This run uses the IHP SG13G2 PDK with a modified .lib file. The gates' delay, capacitance and power values were changed, so the results differ from those of the original IHP SG13G2. The other PDK files (.lef, .gds, wire RC) are unchanged.

==> config.mk <==
export PLATFORM = ihp-sg13g2
export DESIGN_NAME = montprod_arbiter
export DESIGN_NICKNAME = d
export VERILOG_FILES = /design/src/rtl/montprod_arbiter.sv
export SDC_FILE = /design/constraint.sdc
export NUM_CORES = 1
export LEC_CHECK = 0
export ABC_CLOCK_PERIOD_IN_PS = 2200
export BUFFER_PORTS_ARGS = -buffer_cell sg13g2_buf_2
export CORE_MARGIN = 22
export CORE_UTILIZATION = 35
export CTS_BUF_LIST = sg13g2_buf_16
export DETAILED_ROUTE_END_ITERATION = 7
export GPL_TIMING_DRIVEN = 0
export HOLD_SLACK_MARGIN = 0.02
export LIB_FILES = /design/modified/sg13g2_stdcell_typ_1p20V_25C.lib
export PLACE_DENSITY = 0.57
export SYNTH_ARGS = -nofsm -noshare
export SYNTH_HDL_FRONTEND = slang
export SYNTH_SLANG_ARGS = --single-unit
==> constraint.sdc <==
create_clock -name clk -period 2.2 [get_ports clk]
set_input_delay 0.11 -clock clk [delete_from_list [all_inputs] [get_ports clk]]
set_output_delay 0.11 -clock clk [all_outputs]
set_load 0.01 [all_outputs]
==> src/rtl/montprod_arbiter.sv <==
// rtl/montprod_arbiter.sv - round-robin arbiter sharing one Montgomery multiplier
// Each requester gets one full go/done/drain handshake per job; the pointer moves past the last winner.
module montprod_arbiter #(
   parameter int BITS = 64,
   parameter int NREQ = 4
) (
   input  logic                 clk,
   input  logic                 rst,
   input  logic [NREQ-1:0]      req,
   input  logic [NREQ*BITS-1:0] a_in,
   input  logic [NREQ*BITS-1:0] b_in,
   input  logic [BITS-1:0]      m_in,
   output logic [NREQ-1:0]      gnt,
   output logic [NREQ-1:0]      rsp_valid,
   output logic [BITS-1:0]      rsp_s,
   output logic                 busy,
   output logic                 mm_go,
   output logic [BITS-1:0]      mm_a,
   output logic [BITS-1:0]      mm_b,
   output logic [BITS-1:0]      mm_m,
   input  logic                 mm_done,
   input  logic [BITS-1:0]      mm_s
);

   localparam int IW = (NREQ > 2) ? $clog2(NREQ) : 1;

   typedef enum logic [2:0] {
      S_IDLE  = 3'b001,
      S_RUN   = 3'b010,
      S_DRAIN = 3'b100
   } state_t;

   state_t          r_state;
   logic [IW-1:0]   r_ptr;
   logic [IW-1:0]   r_idx;
   logic [NREQ-1:0] r_gnt;
   logic [NREQ-1:0] r_rsp_valid;
   logic [BITS-1:0] r_rsp_s;
   logic            r_mm_go;
   logic [BITS-1:0] r_mm_a;
   logic [BITS-1:0] r_mm_b;
   logic [BITS-1:0] r_mm_m;

   logic [IW-1:0]   w_win;
   logic [NREQ-1:0] w_win_onehot;
   logic [BITS-1:0] w_a;
   logic [BITS-1:0] w_b;

   // Scan offsets from the far end down so the smallest offset from r_ptr wins.
   function automatic logic [IW-1:0] rr_pick(input logic [NREQ-1:0] r, input logic [IW-1:0] p);
      logic [IW-1:0] win;
      int            c;
      win = '0;
      for (int i = NREQ - 1; i >= 0; i--) begin
         c = int'(p) + i;
         if (c >= NREQ) c = c - NREQ;
         if (r[IW'(c)]) win = IW'(c);
      end
      return win;
   endfunction

   always_comb begin
      w_win        = rr_pick(req, r_ptr);
      w_win_onehot = {{(NREQ-1){1'b0}}, 1'b1} << w_win;
      w_a          = '0;
      w_b          = '0;
      for (int k = 0; k < NREQ; k++) begin
         if (w_win == IW'(k)) begin
            w_a = a_in[k*BITS +: BITS];
            w_b = b_in[k*BITS +: BITS];
         end
      end
   end

   always_ff @(posedge clk) begin
      if (rst) begin
         r_state     <= S_IDLE;
         r_ptr       <= '0;
         r_idx       <= '0;
         r_gnt       <= '0;
         r_rsp_valid <= '0;
         r_rsp_s     <= '0;
         r_mm_go     <= 1'b0;
         r_mm_a      <= '0;
         r_mm_b      <= '0;
         r_mm_m      <= '0;
      end else begin
         r_rsp_valid <= '0;
         case (r_state)
            S_IDLE: begin
               // A multiplier still raising done from an earlier job blocks new issue.
               if (|req && !mm_done) begin
                  r_idx   <= w_win;
                  r_gnt   <= w_win_onehot;
                  r_mm_a  <= w_a;
                  r_mm_b  <= w_b;
                  r_mm_m  <= m_in;
                  r_mm_go <= 1'b1;
                  r_state <= S_RUN;
               end
            end
            S_RUN: begin
               if (mm_done) begin
                  r_rsp_s     <= mm_s;
                  r_rsp_valid <= r_gnt;
                  r_mm_go     <= 1'b0;
                  r_state     <= S_DRAIN;
               end
            end
            S_DRAIN: begin
               if (!mm_done) begin
                  r_ptr   <= (r_idx == IW'(NREQ - 1)) ? '0 : r_idx + 1'b1;
                  r_gnt   <= '0;
                  r_state <= S_IDLE;
               end
            end
            default: r_state <= S_IDLE;
         endcase
      end
   end

   assign gnt       = r_gnt;
   assign rsp_valid = r_rsp_valid;
   assign rsp_s     = r_rsp_s;
   assign busy      = (r_state != S_IDLE);
   assign mm_go     = r_mm_go;
   assign mm_a      = r_mm_a;
   assign mm_b      = r_mm_b;
   assign mm_m      = r_mm_m;

endmodule
==> ihp-sg13g2_excerpts/config.mk <==
# Some lines of ihp-sg13g2/config.mk
# The design's config.mk overrides what is set with ?=.
export DONT_USE_CELLS += \
sg13g2_lgcp_1 \
sg13g2_sighold \
sg13g2_slgcp_1 \
sg13g2_dfrbp_2
export MIN_ROUTING_LAYER    ?= Metal2
export MAX_ROUTING_LAYER    ?= Metal5
==> ihp-sg13g2_excerpts/tech.lef <==
# Some lines of ihp-sg13g2/lef/sg13g2_tech.lef
LAYER Metal1
  TYPE ROUTING ;
  DIRECTION HORIZONTAL ;
  PITCH 0.42 ;
  WIDTH 0.16 ;
END Metal1
LAYER Metal2
  TYPE ROUTING ;
  DIRECTION VERTICAL ;
  PITCH 0.48 ;
  WIDTH 0.20 ;
END Metal2
LAYER Metal3
  TYPE ROUTING ;
  DIRECTION HORIZONTAL ;
  PITCH 0.42 ;
  WIDTH 0.20 ;
END Metal3
LAYER Metal4
  TYPE ROUTING ;
  DIRECTION VERTICAL ;
  PITCH 0.48 ;
  WIDTH 0.20 ;
END Metal4
LAYER Metal5
  TYPE ROUTING ;
  DIRECTION HORIZONTAL ;
  PITCH 0.42 ;
  WIDTH 0.20 ;
END Metal5
# Some lines of ihp-sg13g2/lef/sg13g2_stdcell.lef
SITE CoreSite
  CLASS CORE ;
  SIZE 0.48 BY 3.78 ;
END CoreSite
==> ihp-sg13g2_excerpts/setRC.tcl <==
# Some lines of ihp-sg13g2/setRC.tcl
# kohm/um and pF/um, for estimates until the routed wires are extracted.
set_layer_rc -layer Metal2 -resistance 2.53519E-03 -capacitance 1.69121E-04
set_layer_rc -layer Metal3 -resistance 1.54329E-03 -capacitance 1.82832E-04
set_layer_rc -layer Metal4 -resistance 6.31424E-04 -capacitance 1.66454E-04
set_layer_rc -layer Metal5 -resistance 6.84051E-04 -capacitance 8.57431E-05
set_wire_rc -signal -resistance 2.07259E-03 -capacitance 1.73072E-04
set_wire_rc -clock -resistance 2.48603E-03 -capacitance 1.44812E-04
==> ihp-sg13g2_excerpts/modified/cells.lib <==
/* Modified .lib (not the original IHP SG13G2 values) */
/* Excerpt of the modified library that the flow read. Cells: for some kinds of gate, the type with
   the most total area after synthesis of the first run. It also covers part of the worst setup path
   after layout of the first run. Delay tables are given for some arcs of that path, cut to the rows
   and columns near its slews and loads. Of an arc's conditions, only those that set its delay on
   the path are kept. Further tables are examples, with their first few index points only. Other
   cells, attributes and tables are omitted. */
/* /design/modified/sg13g2_stdcell_typ_1p20V_25C.lib (modified) */
library (sg13g2_stdcell_typ_1p20V_25C) {
  delay_model : table_lookup;
  capacitive_load_unit (1,pf);
  leakage_power_unit : "1pW";
  time_unit : "1ns";
  voltage_unit : "1V";
  input_threshold_pct_fall : 50;
  input_threshold_pct_rise : 50;
  nom_voltage : 1.2;
  output_threshold_pct_fall : 50;
  output_threshold_pct_rise : 50;
  slew_lower_threshold_pct_fall : 20;
  slew_lower_threshold_pct_rise : 20;
  slew_upper_threshold_pct_fall : 80;
  slew_upper_threshold_pct_rise : 80;
  power_lut_template (POWER_7x7ds1) {
    variable_1 : input_transition_time;
    variable_2 : total_output_net_capacitance;
  }
  lu_table_template (TIMING_DELAY_7x7ds1) {
    variable_1 : input_net_transition;
    variable_2 : total_output_net_capacitance;
  }
  power_lut_template (passive_POWER_7x1ds1) {
    variable_1 : input_transition_time;
  }
  cell (sg13g2_a21oi_1) {
    area : 9.072;
    cell_leakage_power : 67.5414;
    pin (Y) {
      direction : "output";
      function : "!((A1*A2)+B1)";
      timing () {
        related_pin : "A2";
        timing_sense : negative_unate;
        timing_type : combinational;
        cell_rise (TIMING_DELAY_7x7ds1) {
          index_1 ("0.0966, 0.174");
          index_2 ("0.001, 0.0234");
          values ( \
            "0.0723183, 0.191084", \
            "0.0871183, 0.215304" \
          );
        }
      }
      internal_power () {
        related_pin : "B1";
        rise_power (POWER_7x7ds1) {
          index_1 ("0.0186, 0.0966");
          index_2 ("0.001, 0.0234");
          values ( \
            "0.00180792, 0.00216864", \
            "0.00176, 0.00196801" \
          );
        }
      }
    }
    pin (A1) {
      direction : "input";
      capacitance : 0.00382768;
    }
    pin (A2) {
      direction : "input";
      capacitance : 0.00387285;
    }
    pin (B1) {
      direction : "input";
      capacitance : 0.00365543;
    }
  }
  cell (sg13g2_and2_1) {
    area : 9.072;
    cell_leakage_power : 70.1811;
    pin (X) {
      direction : "output";
      function : "(A*B)";
      timing () {
        related_pin : "B";
        timing_sense : positive_unate;
        timing_type : combinational;
        cell_fall (TIMING_DELAY_7x7ds1) {
          index_1 ("0.0186, 0.0966");
          index_2 ("0.001, 0.0234");
          values ( \
            "0.0798782, 0.153355", \
            "0.126576, 0.201522" \
          );
        }
      }
    }
    pin (A) {
      direction : "input";
      capacitance : 0.00358501;
    }
    pin (B) {
      direction : "input";
      capacitance : 0.00357593;
    }
  }
  cell (sg13g2_buf_1) {
    area : 7.2576;
    cell_leakage_power : 48.5395;
    pin (X) {
      direction : "output";
      function : "A";
    }
    pin (A) {
      direction : "input";
      capacitance : 0.00310084;
    }
  }
  cell (sg13g2_buf_4) {
    area : 14.5152;
    pin (X) {
      direction : "output";
      function : "A";
      timing () {
        related_pin : "A";
        timing_sense : positive_unate;
        timing_type : combinational;
        cell_fall (TIMING_DELAY_7x7ds1) {
          index_1 ("0.0186, 0.0966, 0.174");
          index_2 ("0.001, 0.0936");
          values ( \
            "0.0543268, 0.110182", \
            "0.0868652, 0.143598", \
            "0.108337, 0.166884" \
          );
        }
      }
    }
    pin (A) {
      direction : "input";
      capacitance : 0.00507195;
    }
  }
  cell (sg13g2_dfrbpq_1) {
    area : 48.9888;
    cell_leakage_power : 454.359;
    pin (Q) {
      direction : "output";
      function : "IQ";
    }
    pin (CLK) {
      direction : "input";
      capacitance : 0.0034344;
      internal_power () {
        rise_power (passive_POWER_7x1ds1) {
          index_1 ("0.0186, 0.0966, 0.174");
          values ( \
            "0.00927931, 0.00895482, 0.008977" \
          );
        }
      }
    }
    pin (D) {
      direction : "input";
      capacitance : 0.00176033;
    }
    pin (RESET_B) {
      direction : "input";
      capacitance : 0.00630746;
    }
    ff (IQ,IQN) {
      clear : "RESET_B'";
      clocked_on : "CLK";
      next_state : "D";
    }
  }
  cell (sg13g2_dfrbpq_2) {
    area : 50.8032;
    pin (Q) {
      direction : "output";
      function : "IQ";
      timing () {
        related_pin : "CLK";
        timing_sense : non_unate;
        timing_type : rising_edge;
        cell_rise (TIMING_DELAY_7x7ds1) {
          index_1 ("0.0186, 0.0966, 0.174");
          index_2 ("0.001, 0.0468");
          values ( \
            "0.194276, 0.277524", \
            "0.237832, 0.321071", \
            "0.267629, 0.350849" \
          );
        }
      }
    }
    pin (CLK) {
      direction : "input";
      capacitance : 0.00344603;
    }
    pin (D) {
      direction : "input";
      capacitance : 0.00176487;
    }
    pin (RESET_B) {
      direction : "input";
      capacitance : 0.00636209;
    }
    ff (IQ,IQN) {
      clear : "RESET_B'";
      clocked_on : "CLK";
      next_state : "D";
    }
  }
  cell (sg13g2_inv_1) {
    area : 5.4432;
    cell_leakage_power : 27.7214;
    pin (Y) {
      direction : "output";
      function : "!(A)";
      timing () {
        related_pin : "A";
        timing_sense : negative_unate;
        timing_type : combinational;
        cell_rise (TIMING_DELAY_7x7ds1) {
          index_1 ("0.0186, 0.0966, 0.174");
          index_2 ("0.001, 0.0234");
          values ( \
            "0.0213873, 0.0882928", \
            "0.0414267, 0.132474", \
            "0.0514377, 0.167471" \
          );
        }
      }
    }
    pin (A) {
      direction : "input";
      capacitance : 0.00329757;
    }
  }
  cell (sg13g2_mux2_1) {
    area : 18.144;
    cell_leakage_power : 133.023;
    pin (X) {
      direction : "output";
      function : "(!S*A0)+(S*A1)";
      timing () {
        related_pin : "S";
        timing_sense : negative_unate;
        timing_type : combinational;
        when : "(A0 * !A1)";
        cell_fall (TIMING_DELAY_7x7ds1) {
          index_1 ("0.0186, 0.0966, 0.174");
          index_2 ("0.001, 0.0234, 0.039");
          values ( \
            "0.167714, 0.247668, 0.291381", \
            "0.20811, 0.287976, 0.331838", \
            "0.233852, 0.313575, 0.357617" \
          );
        }
      }
    }
    pin (A0) {
      direction : "input";
      capacitance : 0.00358691;
    }
    pin (A1) {
      direction : "input";
      capacitance : 0.00372115;
    }
    pin (S) {
      direction : "input";
      capacitance : 0.0065149;
    }
  }
  cell (sg13g2_nand2_1) {
    area : 7.2576;
    cell_leakage_power : 38.9979;
    pin (Y) {
      direction : "output";
      function : "!(A*B)";
      timing () {
        related_pin : "A";
        timing_sense : negative_unate;
        timing_type : combinational;
        cell_rise (TIMING_DELAY_7x7ds1) {
          index_1 ("0.0186, 0.0966");
          index_2 ("0.001, 0.0234");
          values ( \
            "0.0299878, 0.114656", \
            "0.0576914, 0.170957" \
          );
        }
      }
    }
    pin (A) {
      direction : "input";
      capacitance : 0.00303023;
    }
    pin (B) {
      direction : "input";
      capacitance : 0.00312703;
    }
  }
  cell (sg13g2_nor4_1) {
    area : 10.8864;
    cell_leakage_power : 47.8857;
    pin (Y) {
      direction : "output";
      function : "!(A+B+C+D)";
      timing () {
        related_pin : "D";
        timing_sense : negative_unate;
        timing_type : combinational;
        cell_rise (TIMING_DELAY_7x7ds1) {
          index_1 ("0.0966, 0.174, 0.3294");
          index_2 ("0.001, 0.0234");
          values ( \
            "0.144568, 0.552902", \
            "0.173253, 0.593826", \
            "0.214766, 0.68091" \
          );
        }
      }
    }
    pin (A) {
      direction : "input";
      capacitance : 0.00409185;
    }
    pin (B) {
      direction : "input";
      capacitance : 0.00411411;
    }
    pin (C) {
      direction : "input";
      capacitance : 0.00407209;
    }
    pin (D) {
      direction : "input";
      capacitance : 0.00388065;
    }
  }
  cell (sg13g2_o21ai_1) {
    area : 9.072;
    cell_leakage_power : 65.8528;
    pin (Y) {
      direction : "output";
      function : "!((A1+A2)*B1)";
      timing () {
        related_pin : "A1";
        timing_sense : negative_unate;
        timing_type : combinational;
        cell_fall (TIMING_DELAY_7x7ds1) {
          index_1 ("0.174, 0.3294, 0.6408");
          index_2 ("0.001, 0.0234");
          values ( \
            "0.114155, 0.261998", \
            "0.141567, 0.323277", \
            "0.174742, 0.417142" \
          );
        }
      }
      internal_power () {
        related_pin : "B1";
        rise_power (POWER_7x7ds1) {
          index_1 ("0.0186, 0.0966");
          index_2 ("0.001, 0.0234");
          values ( \
            "0.00160531, 0.00209212", \
            "0.00145993, 0.00186839" \
          );
        }
      }
    }
    pin (A1) {
      direction : "input";
      capacitance : 0.00387728;
    }
    pin (A2) {
      direction : "input";
      capacitance : 0.00384169;
    }
    pin (B1) {
      direction : "input";
      capacitance : 0.00369107;
    }
  }
  cell (sg13g2_or2_1) {
    area : 9.072;
    cell_leakage_power : 68.937;
    pin (X) {
      direction : "output";
      function : "(A+B)";
      timing () {
        related_pin : "A";
        timing_sense : positive_unate;
        timing_type : combinational;
        cell_rise (TIMING_DELAY_7x7ds1) {
          index_1 ("0.0186, 0.0966");
          index_2 ("0.001, 0.0234");
          values ( \
            "0.074404, 0.16149", \
            "0.12346, 0.211237" \
          );
        }
      }
    }
    pin (A) {
      direction : "input";
      capacitance : 0.00281437;
    }
    pin (B) {
      direction : "input";
      capacitance : 0.00261872;
    }
  }
  cell (sg13g2_tiehi) {
    area : 7.2576;
    cell_leakage_power : 25.5491;
    pin (L_HI) {
      direction : "output";
      function : "1";
    }
  }
  cell (sg13g2_xnor2_1) {
    area : 14.5152;
    cell_leakage_power : 157.761;
    pin (Y) {
      direction : "output";
      function : "!(A^B)";
      timing () {
        related_pin : "A";
        timing_sense : non_unate;
        timing_type : combinational;
        cell_rise (TIMING_DELAY_7x7ds1) {
          index_1 ("0.0186, 0.0966, 0.174");
          index_2 ("0.001, 0.0234, 0.039");
          values ( \
            "0.0603797, 0.206921, 0.306745", \
            "0.090951, 0.242627, 0.342856", \
            "0.109942, 0.273467, 0.374562" \
          );
        }
      }
    }
    pin (A) {
      direction : "input";
      capacitance : 0.00803916;
    }
    pin (B) {
      direction : "input";
      capacitance : 0.00727628;
    }
  }
}
# results with the modified .lib
=== Word level (Yosys, flattened, before mapping) ===
Cells that the tools add are included.

* Register bits: 272
* Input bits: 647
* Output and inout port bits: 266

* $add $sub $neg: 8
* $lt $le $gt $ge: 8
* Equality and inequality tests: 11
* Shifts and indexed selects: 1
* Muxes and demuxes: 39
* Bitwise gates (word level): 2
* Reductions and logical operators: 13

{| class="wikitable"
|+ Operators by type and width
! kind !! count
|-
| 64-bit 2-to-1 mux || 8
|-
| 2-bit 2-to-1 mux || 9
|-
| 2-bit by 4-bit less-than comparator with 1-bit output, second input constant || 4
|-
| 1-bit 2-to-1 mux || 10
|-
| 3-bit >= comparator, second input constant || 3
|-
| 3-bit 2-to-1 mux || 3
|-
| 3-bit one-hot mux with 3 select lines || 1
|-
| 1-bit binary-select mux with 2-bit select || 4
|-
| 4-bit 2-to-1 mux || 2
|-
| 4-bit one-hot mux with 2 select lines || 1
|-
| 2-bit AND reduction || 4
|-
| 2-bit by 1-bit subtractor with 2-bit output, second input constant || 4
|-
| 2-bit by 2-bit adder with 3-bit output, second input constant || 2
|-
| 2-bit == test, second input constant || 3
|-
| 2-bit != test, second input constant || 3
|-
| 3-bit AND reduction || 2
|-
| 2-bit nonzero test || 2
|-
| 4-bit OR reduction || 1
|-
| 1-bit by 2-bit left shift with 4-bit output, first input constant || 1
|-
| 2-bit by 1-bit adder with 3-bit output, second input constant || 1
|-
| 3-bit by 1-bit == test with 1-bit output, second input constant || 1
|-
| 3-bit by 2-bit == test with 1-bit output, second input constant || 1
|-
| 3-bit == test, second input constant || 1
|-
| 2-bit by 3-bit >= comparator with 1-bit output, second input constant || 1
|-
| other kinds (9) || 10
|}

=== Depth between registers and ports, before layout ===
Gate-level depths: netlist of the first run.

* Depth after elaboration: 15
* Gate-level depth with buffers: 10
* Depth with buffers taken out: 5

=== Worst setup path after synthesis of the first run ===
No wires, ideal clock.

* Path kind: register to register
* Start: register r_ptr[1]
* End: register r_mm_a[10], in the netlist mm_a[10]
* Library setup time: 0.137 ns
* Arrival time: 1.365 ns
* Required time: 2.063 ns
* Path slack: 0.698 ns
* Cell stages (with the launch flop): 10
* Clock period less this slack: 1.502 ns
* Path through: dfrbpq_1 mux2_1 buf_4 and2_1 buf_4 or3_1 buf_8 buf_8 mux2_1 a21o_1

* Longest elaborated chain between the ends: 15

{| class="wikitable"
|+ Ends and longest elaborated chain
! element !! RTL line !! RTL
|-
| start: declaration || 34 || <nowiki>logic [IW-1:0] r_ptr;</nowiki>
|-
| start signal: assignment || 112 || <nowiki>r_ptr <= (r_idx == IW'(NREQ - 1)) ? '0 : r_idx + 1'b1;</nowiki>
|-
| 2-bit by 2-bit adder with 3-bit output || 55 || <nowiki>c = int'(p) + i;</nowiki>
|-
| 3-bit >= comparator / 2-bit by 1-bit subtractor with 2-bit output (equally long branches) || 56 || <nowiki>if (c >= NREQ) c = c - NREQ;</nowiki>
|-
| 2-bit 2-to-1 mux || 56 ||
|-
| 1-bit binary-select mux with 2-bit select || 57 || <nowiki>if (r[IW'(c)]) win = IW'(c);</nowiki>
|-
| 1-bit 2-to-1 mux (not written as such) (2 in a row) || 57 ||
|-
| 2-bit 2-to-1 mux (3 in a row) || 57 ||
|-
| 2-bit 2-to-1 mux (*) || 57 ||
|-
| 2-bit logical NOT || 68 || <nowiki>if (w_win == IW'(k)) begin</nowiki>
|-
| 64-bit 2-to-1 mux (3 in a row) || 68 ||
|-
| 64-bit 2-to-1 mux (*) || 68 ||
|-
| end signal: assignment || 95 || <nowiki>r_mm_a <= w_a;</nowiki>
|-
| end: declaration || 40 || <nowiki>logic [BITS-1:0] r_mm_a;</nowiki>
|}

Mark *: on every way between the ends. The rest lies on a longest branch, timed or not. The select of a mux whose other input is x is not followed.
A chain may end at the register's enable or synchronous reset.

=== Worst setup path in the final report of the first run ===
* Start: register r_ptr[1]
* End: register r_mm_a[17], in the netlist mm_a[17]

The elaborated chain is that of the path after synthesis.

=== Cells and area after synthesis of the first run, for the excerpt's cell types ===
{| class="wikitable"
|+ Instances and area
! cell !! count !! total area (sq um)
|-
| dfrbpq_1 || 272 || 13325.0
|-
| a21oi_1 || 374 || 3392.9
|-
| o21ai_1 || 336 || 3048.2
|-
| nand2_1 || 319 || 2315.2
|-
| mux2_1 || 53 || 961.6
|-
| buf_1 || 124 || 899.9
|-
| nor4_1 || 76 || 827.4
|-
| inv_1 || 79 || 430.0
|-
| buf_4 || 29 || 420.9
|-
| and2_1 || 6 || 54.4
|-
| xnor2_1 || 2 || 29.0
|-
| or2_1 || 3 || 27.2
|-
| tiehi || 1 || 7.3
|-
| other types (20) || 632 || 6709.6
|-
| total || 2306 || 32448.7
|}

=== Slew, load and delay along the final worst setup path of the first run ===
With extracted wires. A load is pins plus wire; the timer also models wire resistance, so a delay can differ from the table's value at that load.

* Path kind: register to register
* Launch clock arrival: 0.2579 ns

{| class="wikitable"
|+ Arcs
! cell !! timing arc !! edges !! wire delay to the input (ns) !! input slew (ns) !! fanout !! load capacitance (pF) !! arc delay (ns)
|-
| dfrbpq_2 || CLK->Q || rise->rise || 0.0000 || 0.0225 || 4 || 0.0391 || 0.2652
|-
| mux2_1 || S->X || rise->fall || 0.0011 || 0.1038 || 1 || 0.0060 || 0.2282
|-
| buf_4 || A->X || fall->fall || 0.0001 || 0.0535 || 5 || 0.0334 || 0.0882
|-
| and2_1 || B->X || fall->fall || 0.0006 || 0.0346 || 1 || 0.0054 || 0.1040
|-
| buf_4 || A->X || fall->fall || 0.0000 || 0.0376 || 6 || 0.0700 || 0.1032
|-
| buf_8 || A->X || fall->fall || 0.0010 || 0.0590 || 3 || 0.0347 || 0.0818
|-
| buf_1 || A->X || fall->fall || 0.0003 || 0.0251 || 8 || 0.0593 || 0.1654
|-
| buf_4 || A->X || fall->fall || 0.0014 || 0.1630 || 3 || 0.0161 || 0.1147
|-
| buf_1 || A->X || fall->fall || 0.0002 || 0.0281 || 8 || 0.0402 || 0.1297
|-
| nor4_1 || D->Y || fall->rise || 0.0007 || 0.1125 || 1 || 0.0089 || 0.2950
|-
| o21ai_1 || A1->Y || rise->fall || 0.0001 || 0.3136 || 1 || 0.0116 || 0.2227
|-
| a21oi_1 || A2->Y || fall->rise || 0.0002 || 0.1491 || 1 || 0.0072 || 0.1167
|}

* Arrival time: 2.1786 ns
* Required time: 2.3134 ns
* Path slack: 0.1348 ns

# results with the modified .lib
==> results of run 1 <==
synthesized netlist by cell type (all sizes together):
cell type,count,area [um^2]
a21o,53,673
a21oi,374,3390
a221oi,78,1130
a22oi,1,10.8
and2,6,54.4
and3,1,12.7
buf,257,2690
dfrbpq,272,13300
inv,80,437
mux2,53,962
nand2,319,2320
nand2b,9,81.6
nand3,233,2110
nand3b,1,12.7
nand4,2,21.8
nor2,63,464
nor2b,81,742
nor3,2,25.4
nor4,76,827
o21ai,336,3050
or2,3,27.2
or3,2,25.4
or4,1,14.5
tiehi,1,7.26
xnor2,2,29.0
area by class of cell:
class | instances | area [um^2] | share of cell area, %
Buffer | 257 | 2700 | 5.52
Clock buffer | 49 | 2220 | 4.55
Inverter | 80 | 437 | 0.895
Multi-Input combinational cell | 1696 | 16000 | 32.7
Sequential cell | 272 | 13300 | 27.3
Tie cell | 272 | 1970 | 4.04
Timing Repair Buffer | 1281 | 12200 | 25.0
power by group through the flow:
stage	clock network, mW	registers, mW	logic [mW]
finish	6.40	6.19	3.12
global route	6.61	6.21	3.32
CTS	6.42	6.19	3.07
detailed placement	0	6.23	2.85
global placement	0	6.21	2.68
floorplan	0	6.25	1.27
registers in the layout, summed over array words and instances (netlist names), 2 cells and up:
register,count
r_ptr,2
rsp_s,64
rsp_valid,4
gnt,4
r_idx,2
mm_m,64
mm_a,64
r_state,3
mm_b,64
routing by layer:
metal	GRT usage, %	routed length (um)
Metal2	35.2	69700
Metal3	25.4	68600
Metal4	1.13	8820
Metal5	0.205	905
what timing repair did:
item / in CTS / in global routing
setup buffers: 1 / 0
gates resized for setup: 11 / 12
endpoints found under the hold margin: 130 / 0
endpoints found under the setup margin: 121 / 71
hold buffers: 134 / 0
pin swaps: 1 / 2
cells by family (layout without fill, tap and decap cells):
kind of cell / after synthesis / count (layout) / synth area share, %
AO/OA/AOI/OAI: 842 / 842 / 25.4
multiplexers: 53 / 53 / 2.96
buffers and inverters: 337 / 1667 / 9.65
AND/OR/NAND/NOR: 799 / 799 / 20.8
XOR/XNOR: 2 / 2 / 0.0895
other: 1 / 272 / 0.0224
flip-flops: 272 / 272 / 41.1
worst max-delay path by stage:
| stage | endpoint | depth (start not counted) | slack [ns] | from |
|---|---|---|---|---|
| floorplan | mm_a[10] | 9 | 0.70 | r_ptr[1] |
| global placement | mm_a[52] | 9 | 0.33 | r_ptr[1] |
| detailed placement | mm_a[29] | 14 | -0.78 | req[3] |
| CTS | mm_a[51] | 12 | 0.01 | r_ptr[1] |
| global route | mm_a[25] | 11 | 0.02 | r_ptr[1] |
| finish | mm_a[17] | 11 | 0.13 | r_ptr[1] |
per-stage QoR:
step / worst slack [ns] / std cells / hold slack, ns / util, %
2_1_floorplan: 0.698 / 2577 / 0.232 / -
3_3_place_gp: 0.334 / 3484 / 0.292 / 46.3
3_5_place_dp: -0.779 / 3717 / 0.294 / 48.2
4_1_cts: 0.0139 / 3901 / 0.0206 / 53.0
5_1_grt: 0.0232 / 3907 / 0.0285 / 53.1
6_report: 0.135 / 3907 / 0.0770 / 53.1
critical path, cell delays in order, from the launching register on:
cell and delay (ns):
sg13g2_dfrbpq_2 0.27, sg13g2_mux2_1 0.23, sg13g2_buf_4 0.09, sg13g2_and2_1 0.10
sg13g2_buf_4 0.10, sg13g2_buf_8 0.08, sg13g2_buf_1 0.17, sg13g2_buf_4 0.11
sg13g2_buf_1 0.13, sg13g2_nor4_1 0.29, sg13g2_o21ai_1 0.22, sg13g2_a21oi_1 0.12
==> results.rst, run 1 <==
.. list-table::
   :header-rows: 1

   * - Metric
     - Value
   * - Most common cell after layout, fill and taps aside
     - sg13g2_buf_2
   * - Critical path data required time
     - 2.31 ns
   * - Residual antenna-violating net count after detailed routing
     - 0
   * - # IOs
     - 913
   * - Total of flip-flops plus latches after synthesis
     - 272
   * - Sequential element share of the synthesized area
     - 41.1%
   * - Final number of setup-violating endpoints
     - 0
   * - Crit path max fanout
     - 8
   * - Post-layout net count
     - 4550
   * - Clock latency at the later pin of the worst-skew pair
     - 0.27 ns
   * - Worst Hold Launch
     - a_in[7]
   * - Result of the run
     - complete, no violations
   * - Count of fill cells added during filler insertion
     - 5505
   * - Int Power
     - 11.9 mW
   * - CTS sink cnt
     - 272
   * - Sort of element at the start of the critical path
     - register
   * - Max-slew headroom
     - 83.4%
   * - GRT Overall Usage
     - 15.2%
   * - Number of antenna cells inserted
     - 0
   * - DR pass1 iterations
     - 5
   * - GP Congestion
     - 0.725
   * - Synthesis Warnings
     - 1
   * - Sequential share of power
     - 39.4%
   * - Switching pwr
     - 3.81 mW
   * - Mean area per synthesized cell
     - 14.1 um^2
   * - Critical path capture point type
     - register
   * - Hold Vio Cnt, Final
     - 0
   * - Die Span X
     - 348 um
   * - Path depth of the worst reg2reg path
     - 11
   * - Setup skew after layout
     - 0.0102 ns
   * - Reg2reg end
     - mm_a[17]
   * - Total routed wirelength
     - 148000 um
   * - Worst min-delay path class
     - in2reg
   * - Max-cap violation count
     - 0
   * - Setup CP Type
     - reg2reg
   * - Switching share of power
     - 24.2%
   * - Number of global-route vias before repair
     - 23400
   * - Max Transition Viols Final
     - 0
   * - Clock slew at reported path FFs
     - 0.03 ns
   * - Final std cell area, no fill
     - 48900 um^2
   * - Final min period
     - 2.07 ns
   * - Share of total power in the clock network
     - 40.8%
   * - Proportion of power drawn by combinational gates
     - 19.9%
   * - Quantity of I/O buffers inserted on ports
     - 907
   * - Drt initial violations
     - 1727
   * - DP Wirelength
     - 126000 um
   * - Clock Tree Buf Depth
     - 3
   * - Area of placed instances
     - 44300 um^2
   * - Leak Pwr
     - 1390 nW
   * - Share of post-route cells with drive strength above 1
     - 28.5%
   * - Max-fanout violation count
     - 0
   * - Achievable frequency
     - 484 MHz
   * - Synth-to-layout area growth
     - 50.6%
   * - Core Box Area
     - 92000 um^2
   * - Global-route wire length before repair
     - 201000 um
   * - Well-tap cell count
     - 0
   * - Power per cell area
     - 322 nW/um^2
   * - Max IR drop VDD
     - 17.7 mV
   * - Number of clock buffers inserted by TritonCTS
     - 43
   * - Average vias per placed instance
     - 6.03
   * - Transition time at the pin with the least slew margin
     - 0.417 ns
   * - Clock tree from TritonCTS
     - built
   * - Total design power
     - 15.7 mW
   * - RSZ-0062 raised after global routing
     - no
   * - Starting density of the core
     - 35.3%
   * - H-tree levels
     - 3
   * - Share of the clock period used by the worst path
     - 93.9%
   * - Final routed DRC violation total
     - 0
   * - Highest-count cells in the layout ignoring fill and taps
     - sg13g2_buf_2 (1001), sg13g2_a21oi_1 (374), sg13g2_buf_1 (349)
   * - Setup slack of the worst register-to-register path
     - 0.13 ns
   * - Number of vias after detailed routing
     - 23500
   * - Antenna violations before repair
     - 0
   * - Die boundary height
     - 348 um
   * - Maximum number of pins on one net before global-route repair
     - 11
   * - Clock root buffer master
     - sg13g2_buf_16
   * - Wire length per cell after detailed routing
     - 37.9 um
   * - Number of cell rows
     - 80
   * - Number of unique standard cell types used by synthesis
     - 33
   * - Post-synth design cell area
     - 32400 um^2
   * - Depth of the worst hold-timing path
     - 3
   * - Worst Hold Endpoint
     - mm_a[7]
   * - Arrival time worst endpoint
     - 2.18 ns
   * - Cell count after synthesis
     - 2306
   * - Total die area
     - 121000 um^2
   * - TNS Setup
     - 0 ns
   * - Worst reg2reg startpoint
     - r_ptr[1]
   * - Global-route congestion overflow total
     - 0
(Power assumes the default switching activity.)
==> run 2: changes to the inputs <==
--- a/config.mk
+++ b/config.mk
@@ -7,7 +7,7 @@
 export LEC_CHECK = 0
 export ABC_CLOCK_PERIOD_IN_PS = 2200
 export BUFFER_PORTS_ARGS = -buffer_cell sg13g2_buf_2
-export CORE_MARGIN = 22
+export CORE_MARGIN = 17
 export CORE_UTILIZATION = 35
 export CTS_BUF_LIST = sg13g2_buf_16
 export DETAILED_ROUTE_END_ITERATION = 7
# results with the modified .lib
==> results.rst, run 2 (synthesis gave the netlist of run 1 again) <==
.. list-table::
   :header-rows: 1

   * - Metric
     - Value
   * - DRT Metal2 WL
     - 67900 um
   * - Hold Vio Cnt, Final
     - 0
   * - Drt initial violations
     - 2283
   * - Transition time at the pin with the least slew margin
     - 0.387 ns
   * - Final routed DRC violation total
     - 0
   * - Die boundary height
     - 338 um
   * - Max IR drop VDD
     - 7.55 mV
   * - GP Congestion
     - 0.664
   * - Minimum hold slack
     - 0.0865 ns
   * - Setup skew after layout
     - 0.0198 ns
   * - Number of clock buffers inserted by TritonCTS
     - 43
   * - RSZ-0062 raised after global routing
     - yes
   * - Total die area
     - 115000 um^2
   * - Worst Setup SP
     - r_ptr[1]
   * - Critical path data required time
     - 2.33 ns
   * - Maximum number of pins on one net before global-route repair
     - 11
   * - Residual antenna-violating net count after detailed routing
     - 0
   * - Share of post-route cells with drive strength above 1
     - 28.2%
   * - Post-layout net count
     - 4615
   * - Clock latency at the later pin of the worst-skew pair
     - 0.27 ns
   * - Global-route congestion overflow total
     - 0
   * - Synth-to-layout area growth
     - 53.8%
   * - Number of cell rows
     - 80
   * - Starting density of the core
     - 35.3%
   * - H-tree levels
     - 3
   * - Max-fanout violation count
     - 0
   * - Number of antenna cells inserted
     - 0
   * - CP max-delay cell
     - sg13g2_dlygate4sd3_1
   * - Number of vias after detailed routing
     - 24200
   * - Highest-count cells in the layout ignoring fill and taps
     - sg13g2_buf_2 (1006), sg13g2_a21oi_1 (374), sg13g2_buf_1 (346)
   * - Detail Route Metal3 WL
     - 65400 um
   * - TNS Setup
     - 0 ns
   * - Core Box Area
     - 91900 um^2
   * - Most common cell after layout, fill and taps aside
     - sg13g2_buf_2
   * - DR pass1 iterations
     - 5
   * - CTS sink cnt
     - 272
   * - GRT Overall Usage
     - 15.5%
   * - Wire length per cell after detailed routing
     - 36.1 um
   * - Global-route wire length before repair
     - 196000 um
   * - Worst reg2reg startpoint
     - r_ptr[1]
   * - Max Transition Viols Final
     - 0
   * - Worst min-delay path class
     - in2reg
   * - Sort of element at the start of the critical path
     - register
   * - Final core utilization
     - 54.3%
   * - Antenna violations before repair
     - 0
   * - Reg2reg end
     - mm_b[58]
   * - Max-slew headroom
     - 84.6%
   * - Final min period
     - 2.07 ns
   * - Number of global-route vias before repair
     - 23300
   * - CP endpoint
     - mm_b[58]
   * - Clock root buffer master
     - sg13g2_buf_16
   * - Quantity of I/O buffers inserted on ports
     - 907
   * - Max-cap violation count
     - 0
   * - Total routed wirelength
     - 144000 um
   * - Path depth of the worst reg2reg path
     - 12
   * - Final number of setup-violating endpoints
     - 0
   * - Leak Pwr
     - 1370 nW
   * - Total design power
     - 15.8 mW
   * - Setup slack of the worst register-to-register path
     - 0.13 ns
   * - Share of the clock period used by the worst path
     - 93.9%
   * - Die Span X
     - 338 um
   * - Largest stage delay on the critical path
     - 0.35 ns
   * - Achievable frequency
     - 484 MHz
   * - Critical path capture point type
     - register
   * - Arrival time worst endpoint
     - 2.20 ns
   * - DP Wirelength
     - 120000 um
   * - Crit path max fanout
     - 8
   * - Power per cell area
     - 316 nW/um^2
   * - Result of the run
     - complete, no violations
   * - Amount of wire on Metal4 after detailed routing
     - 9650 um
   * - Critical path's most frequent cell
     - sg13g2_buf_1
   * - Clock slew at reported path FFs
     - 0.02 ns
   * - Ordered list of cells on the worst path
     - buf_8 -> buf_1 -> nand2b_1 -> nand4_1 -> o21ai_1 -> buf_4 -> buf_1 -> buf_1 -> buf_2 -> a221oi_1 -> dlygate4sd3_1 -> a21oi_1
   * - Setup CP Type
     - reg2reg
   * - Clock Tree Buf Depth
     - 3
   * - Well-tap cell count
     - 0
   * - # IOs
     - 913
   * - Clock tree from TritonCTS
     - built
   * - Average vias per placed instance
     - 6.09
## run 2: area by class of cell
cell class / count / area, um^2
plain buffers: 257 / 2700
clock buffers: 49 / 2220
fillers: 5389 / 42000
inverters: 80 / 437
multi-input cells: 1696 / 16000
flip-flops and latches: 272 / 13300
tie cells: 272 / 1970
repair buffers: 1346 / 13300
## run 2: power breakdown
group          total [mW]  switching, mW  internal, mW
Clock                6.37           2.02          4.35
Combinational        3.21           1.60          1.61
Sequential           6.19          0.155          6.03
## run 2: critical path, delay by kind of cell, from the launching register on
family	cells	cell delay (ns)
AND/OR/NAND/NOR	2	0.31
flip-flops	1	0.26
AO/OA/AOI/OAI	3	0.24
buffers and inverters	7	1.13
## run 2: worst min-delay path by stage
stage	slack, ns	cells past startpoint	startpoint	end
6_report	0.09	3	a_in[101]	mm_a[37]
5_1_grt	0.02	3	b_in[12]	mm_b[12]
4_1_cts	0.02	3	b_in[42]	mm_b[42]
3_5_place_dp	0.29	3	mm_s[25]	rsp_s[25]
3_3_place_gp	0.29	3	m_in[39]	mm_m[39]
2_1_floorplan	0.23	2	m_in[0]	mm_m[0]
## run 2: metrics by stage
| step | instance area [um^2] | instances | setup WS (ns) |
|---|---|---|---|
| CTS | 48900 | 3908 | 0.00117 |
| global route | 49900 | 3972 | -0.0641 |
| global placement | 42600 | 3484 | 0.296 |
| detailed placement | 44300 | 3719 | -0.769 |
| floorplan | 34400 | 2577 | 0.698 |
| finish | 49900 | 3972 | 0.134 |
## run 2: timing repair
action                                  CTS  global route
pin swaps                                 0             7
hold buffers                            140            55
setup buffers                             0             5
endpoints found under the hold margin   135            31
endpoints found under the setup margin  120           134
resized for setup                        10            23
## run 2: routing by layer
metal | global-route usage [%] | up-vias | part of all wire (%)
Metal1 | - | 11500 | -
Metal2 | 36.5 | 11500 | 47
Metal3 | 25.4 | 1230 | 46
Metal4 | 0.915 | 32 | 6.7
Metal5 | 0.159 | - | 0.44
==> run 3: changes to the inputs <==
--- a/config.mk
+++ b/config.mk
@@ -5,6 +5,7 @@
 export SDC_FILE = /design/constraint.sdc
 export NUM_CORES = 1
 export LEC_CHECK = 0
+export ABC_AREA = 1
 export ABC_CLOCK_PERIOD_IN_PS = 2200
 export BUFFER_PORTS_ARGS = -buffer_cell sg13g2_buf_2
 export CORE_MARGIN = 17
@@ -14,7 +15,7 @@
 export GPL_TIMING_DRIVEN = 0
 export HOLD_SLACK_MARGIN = 0.02
 export LIB_FILES = /design/modified/sg13g2_stdcell_typ_1p20V_25C.lib
-export PLACE_DENSITY = 0.57
+export PLACE_DENSITY = 0.59
 export SYNTH_ARGS = -nofsm -noshare
 export SYNTH_HDL_FRONTEND = slang
 export SYNTH_SLANG_ARGS = --single-unit
# results with the modified .lib
==> results.rst, run 3 <==
.. list-table::
   :header-rows: 1

   * - Metric
     - Value
   * - Max-slew headroom
     - 87.7%
   * - Cells taking the most area after synthesis
     - sg13g2_dfrbpq_1 (46%), sg13g2_a21oi_1 (11%), sg13g2_a21oi_2 (9.9%)
   * - Reg2reg end
     - mm_b[59]
   * - Die boundary height
     - 321 um
   * - Final number of setup-violating endpoints
     - 0
   * - GP Congestion
     - 0.686
   * - Core Box Area
     - 81200 um^2
   * - Simple logic cell fraction of the synthesized area
     - 14.1%
   * - Leak Pwr
     - 1250 nW
   * - Clock slew at reported path FFs
     - 0.02 ns
   * - Critical path buffers and inverters
     - 10
   * - Wire length per cell after detailed routing
     - 39.8 um
   * - Total routed wirelength
     - 130000 um
   * - Number of unique standard cell types used by synthesis
     - 27
   * - Clock root buffer master
     - sg13g2_buf_16
   * - Area taken by multi-input logic gates
     - 12500 um^2
   * - Setup slack of the worst register-to-register path
     - 0.02 ns
   * - Critical path's most frequent cell
     - sg13g2_a21oi_2
   * - Compound-gate portion of the synthesized area
     - 28.9%
   * - GRT Overall Usage
     - 15.8%
   * - Final min period
     - 2.18 ns
   * - Depth of the worst hold-timing path
     - 3
   * - Global-route wire length before repair
     - 172000 um
   * - Highest-count cells in the layout ignoring fill and taps
     - sg13g2_buf_2 (953), sg13g2_a21oi_1 (335), sg13g2_tiehi (272)
   * - Average vias per placed instance
     - 5.60
   * - Result of the run
     - complete, but fails checks
   * - Cell count after synthesis
     - 1810
   * - Drt initial violations
     - 1432
   * - Worst Hold Launch
     - b_in[167]
   * - Worst Hold Endpoint
     - mm_b[39]
   * - Largest family of logic cells by synthesized area
     - compound AO/OA/AOI/OAI gates
   * - Hold Vio Cnt, Final
     - 0
   * - Number of clock buffers inserted by TritonCTS
     - 43
   * - Max IR drop VDD
     - 12.3 mV
   * - Final core utilization
     - 54.1%
   * - Worst path top cell family by delay
     - buffers and inverters
   * - Maximum number of pins on one net before global-route repair
     - 9
   * - Antenna violations before repair
     - 1
   * - Sequential element share of the synthesized area
     - 46.2%
   * - Clock Tree Buf Depth
     - 3
   * - Setup CP Type
     - reg2reg
   * - Mean area per synthesized cell
     - 15.9 um^2
   * - Max Transition Viols Final
     - 0
   * - H-tree levels
     - 3
   * - Number of global-route vias before repair
     - 18900
   * - Top-area cell type share of the netlist area
     - 46.2%
   * - Total of flip-flops plus latches after synthesis
     - 272
   * - Sort of element at the start of the critical path
     - register
   * - Max-cap violation count
     - 0
   * - CP max-delay cell
     - sg13g2_dfrbpq_2
   * - Most frequent cells after synthesis
     - sg13g2_a21oi_1 (343), sg13g2_dfrbpq_1 (272), sg13g2_o21ai_1 (260)
   * - Parity-gate share of the synthesized area counting xor and xnor cells
     - 0.101%
   * - Synthesis Warnings
     - 1
   * - Setup slack at placement
     - -1.24 ns
   * - DR pass1 iterations
     - 5
   * - Count of fill cells added during filler insertion
     - 4737
   * - Residual antenna-violating net count after detailed routing
     - 0
   * - Setup skew after layout
     - 0.00671 ns
   * - Number of vias after detailed routing
     - 18300
   * - Share of post-route cells with drive strength above 1
     - 46.9%
   * - Critical path data required time
     - 2.31 ns
   * - Achievable frequency
     - 459 MHz
   * - Post-layout worst setup margin
     - 0.0236 ns
   * - Global-route congestion overflow total
     - 0
   * - Clock latency at the later pin of the worst-skew pair
     - 0.26 ns
   * - Critical path capture point type
     - register
   * - Power per cell area
     - 362 nW/um^2
   * - Arrival time worst endpoint
     - 2.29 ns
   * - Clock tree from TritonCTS
     - built
   * - Final std cell area, no fill
     - 44000 um^2
   * - Well-tap cell count
     - 0
   * - Post-synth design cell area
     - 28800 um^2
   * - Die Span X
     - 321 um
   * - Failing checks
     - fanout limit
   * - Transition time at the pin with the least slew margin
     - 0.308 ns
   * - Path depth of the worst reg2reg path
     - 17
   * - Most common flop cell mapped by yosys
     - sg13g2_dfrbpq_1
   * - Max-fanout violation count
     - 1
   * - Post-layout net count
     - 3915
   * - Final routed DRC violation total
     - 0
   * - Most common cell after layout, fill and taps aside
     - sg13g2_buf_2
   * - DP Wirelength
     - 113000 um
   * - Area of placed instances
     - 40100 um^2
   * - Storage cell area
     - 13300 um^2
   * - Share of the clock period used by the worst path
     - 98.9%
   * - Synth-to-layout area growth
     - 52.5%
   * - Total die area
     - 103000 um^2
   * - # IOs
     - 913
   * - Worst min-delay path class
     - in2reg
   * - Starting density of the core
     - 35.5%
   * - Total design power
     - 15.9 mW
   * - Largest stage delay on the critical path
     - 0.23 ns
   * - Number of cell rows
     - 75
   * - Count leader, synth
     - sg13g2_a21oi_1
   * - CTS sink cnt
     - 272
   * - Cell type with the largest total area after synthesis
     - sg13g2_dfrbpq_1
   * - Worst reg2reg startpoint
     - r_ptr[0]
   * - Ordered list of cells on the worst path
     - buf_16 -> buf_4 -> xnor2_1 -> buf_1 -> a21oi_2 -> inv_1 -> a21oi_2 -> nand2_2 -> a21oi_2 -> buf_8 -> buf_4 -> buf_8 -> buf_8 -> buf_4 -> buf_2 -> a21oi_1 -> a21oi_2
   * - Crit path max fanout
     - 8
   * - Quantity of I/O buffers inserted on ports
     - 911
   * - Share of synthesized area spent on multiplexers
     - 0%
   * - TNS Setup
     - 0 ns
==> run 3: cell types whose count changed in the layout (fill, tap and decap cells not counted), moves of 68 or more <==
| cell | previous run | this run |
|---|---|---|
| sg13g2_nand2_2 | 0 | 240 |
| sg13g2_o21ai_1 | 336 | 260 |
| sg13g2_nor2b_1 | 79 | 0 |
| sg13g2_dlygate4sd3_1 | 195 | 63 |
| sg13g2_nand2_1 | 319 | 178 |
| sg13g2_inv_1 | 79 | 147 |
| sg13g2_buf_1 | 346 | 192 |
| sg13g2_a221oi_1 | 78 | 0 |
| sg13g2_nor4_1 | 76 | 0 |
| sg13g2_a21oi_2 | 0 | 204 |
| sg13g2_nand3_1 | 233 | 3 |
==> run 3: final cells by class <==
class                      instances  share of cell area [%]
antenna                            1                  0.0124
buffer                           146                    5.13
clock buffer                      49                    5.06
inverter                         153                    1.95
multi-input combinational       1238                    28.4
sequential                       272                    30.3
tie                              272                    4.49
timing repair buffer            1142                    24.6
==> run 3: worst max-delay path by stage <==
stage | start | endpoint | slack [ns] | cells after the start
floorplan | r_ptr[0] | mm_a[11] | 0.59 | 13
global placement | r_ptr[0] | mm_b[25] | 0.22 | 15
detailed placement | r_ptr[0] | mm_a[60] | -1.24 | 15
CTS | r_ptr[0] | mm_a[50] | 0.005 | 16
global route | r_ptr[0] | r_idx[0] | -0.11 | 24
finish | r_ptr[0] | mm_b[59] | 0.02 | 17
==> run 3: where the power goes <==
part           switching [mW]  internal [mW]  total (mW)
Sequential              0.183           6.11        6.30
Combinational            1.81           1.47        3.28
Clock                    1.97           4.35        6.33
==> run 3: kinds of logic (layout without fill, tap and decap cells) <==
group | Yosys count | count (layout)
xor+xnor | 2 | 2
simple gates | 436 | 436
compound gates | 800 | 800
other cells | 1 | 273
flops | 272 | 272
buf+inv | 299 | 1490
==> run 3: worst min-delay path, delay by kind of cell <==
family,cells,cell delay [ns]
compound gates,2,0.12
buf+inv,1,0.06
==> run 3: routing by layer <==
metal   up-vias  GRT usage [%]  routed length (um)
Metal2     8723           34.8               59300
Metal3      653           28.2               64600
Metal5        -              0                 102
Metal1     8933              -                   -
Metal4       12          0.689                6150
==> run 3: timing repair <==
action / CTS / global route
endpoints found under the setup margin: 134 / 115
endpoints found under the hold margin: 58 / 0
pin swaps: 3 / 8
gates resized for setup: 70 / 40
hold buffers: 63 / 0
setup buffers: 6 / 18
==> run 3: stage by stage <==
stage	hold WS, ns	std cells
CTS	0.0203	3254
floorplan	0.234	2081
global route	0.0217	3272
finish	0.0642	3273
detailed placement	0.244	3136
global placement	0.305	2992
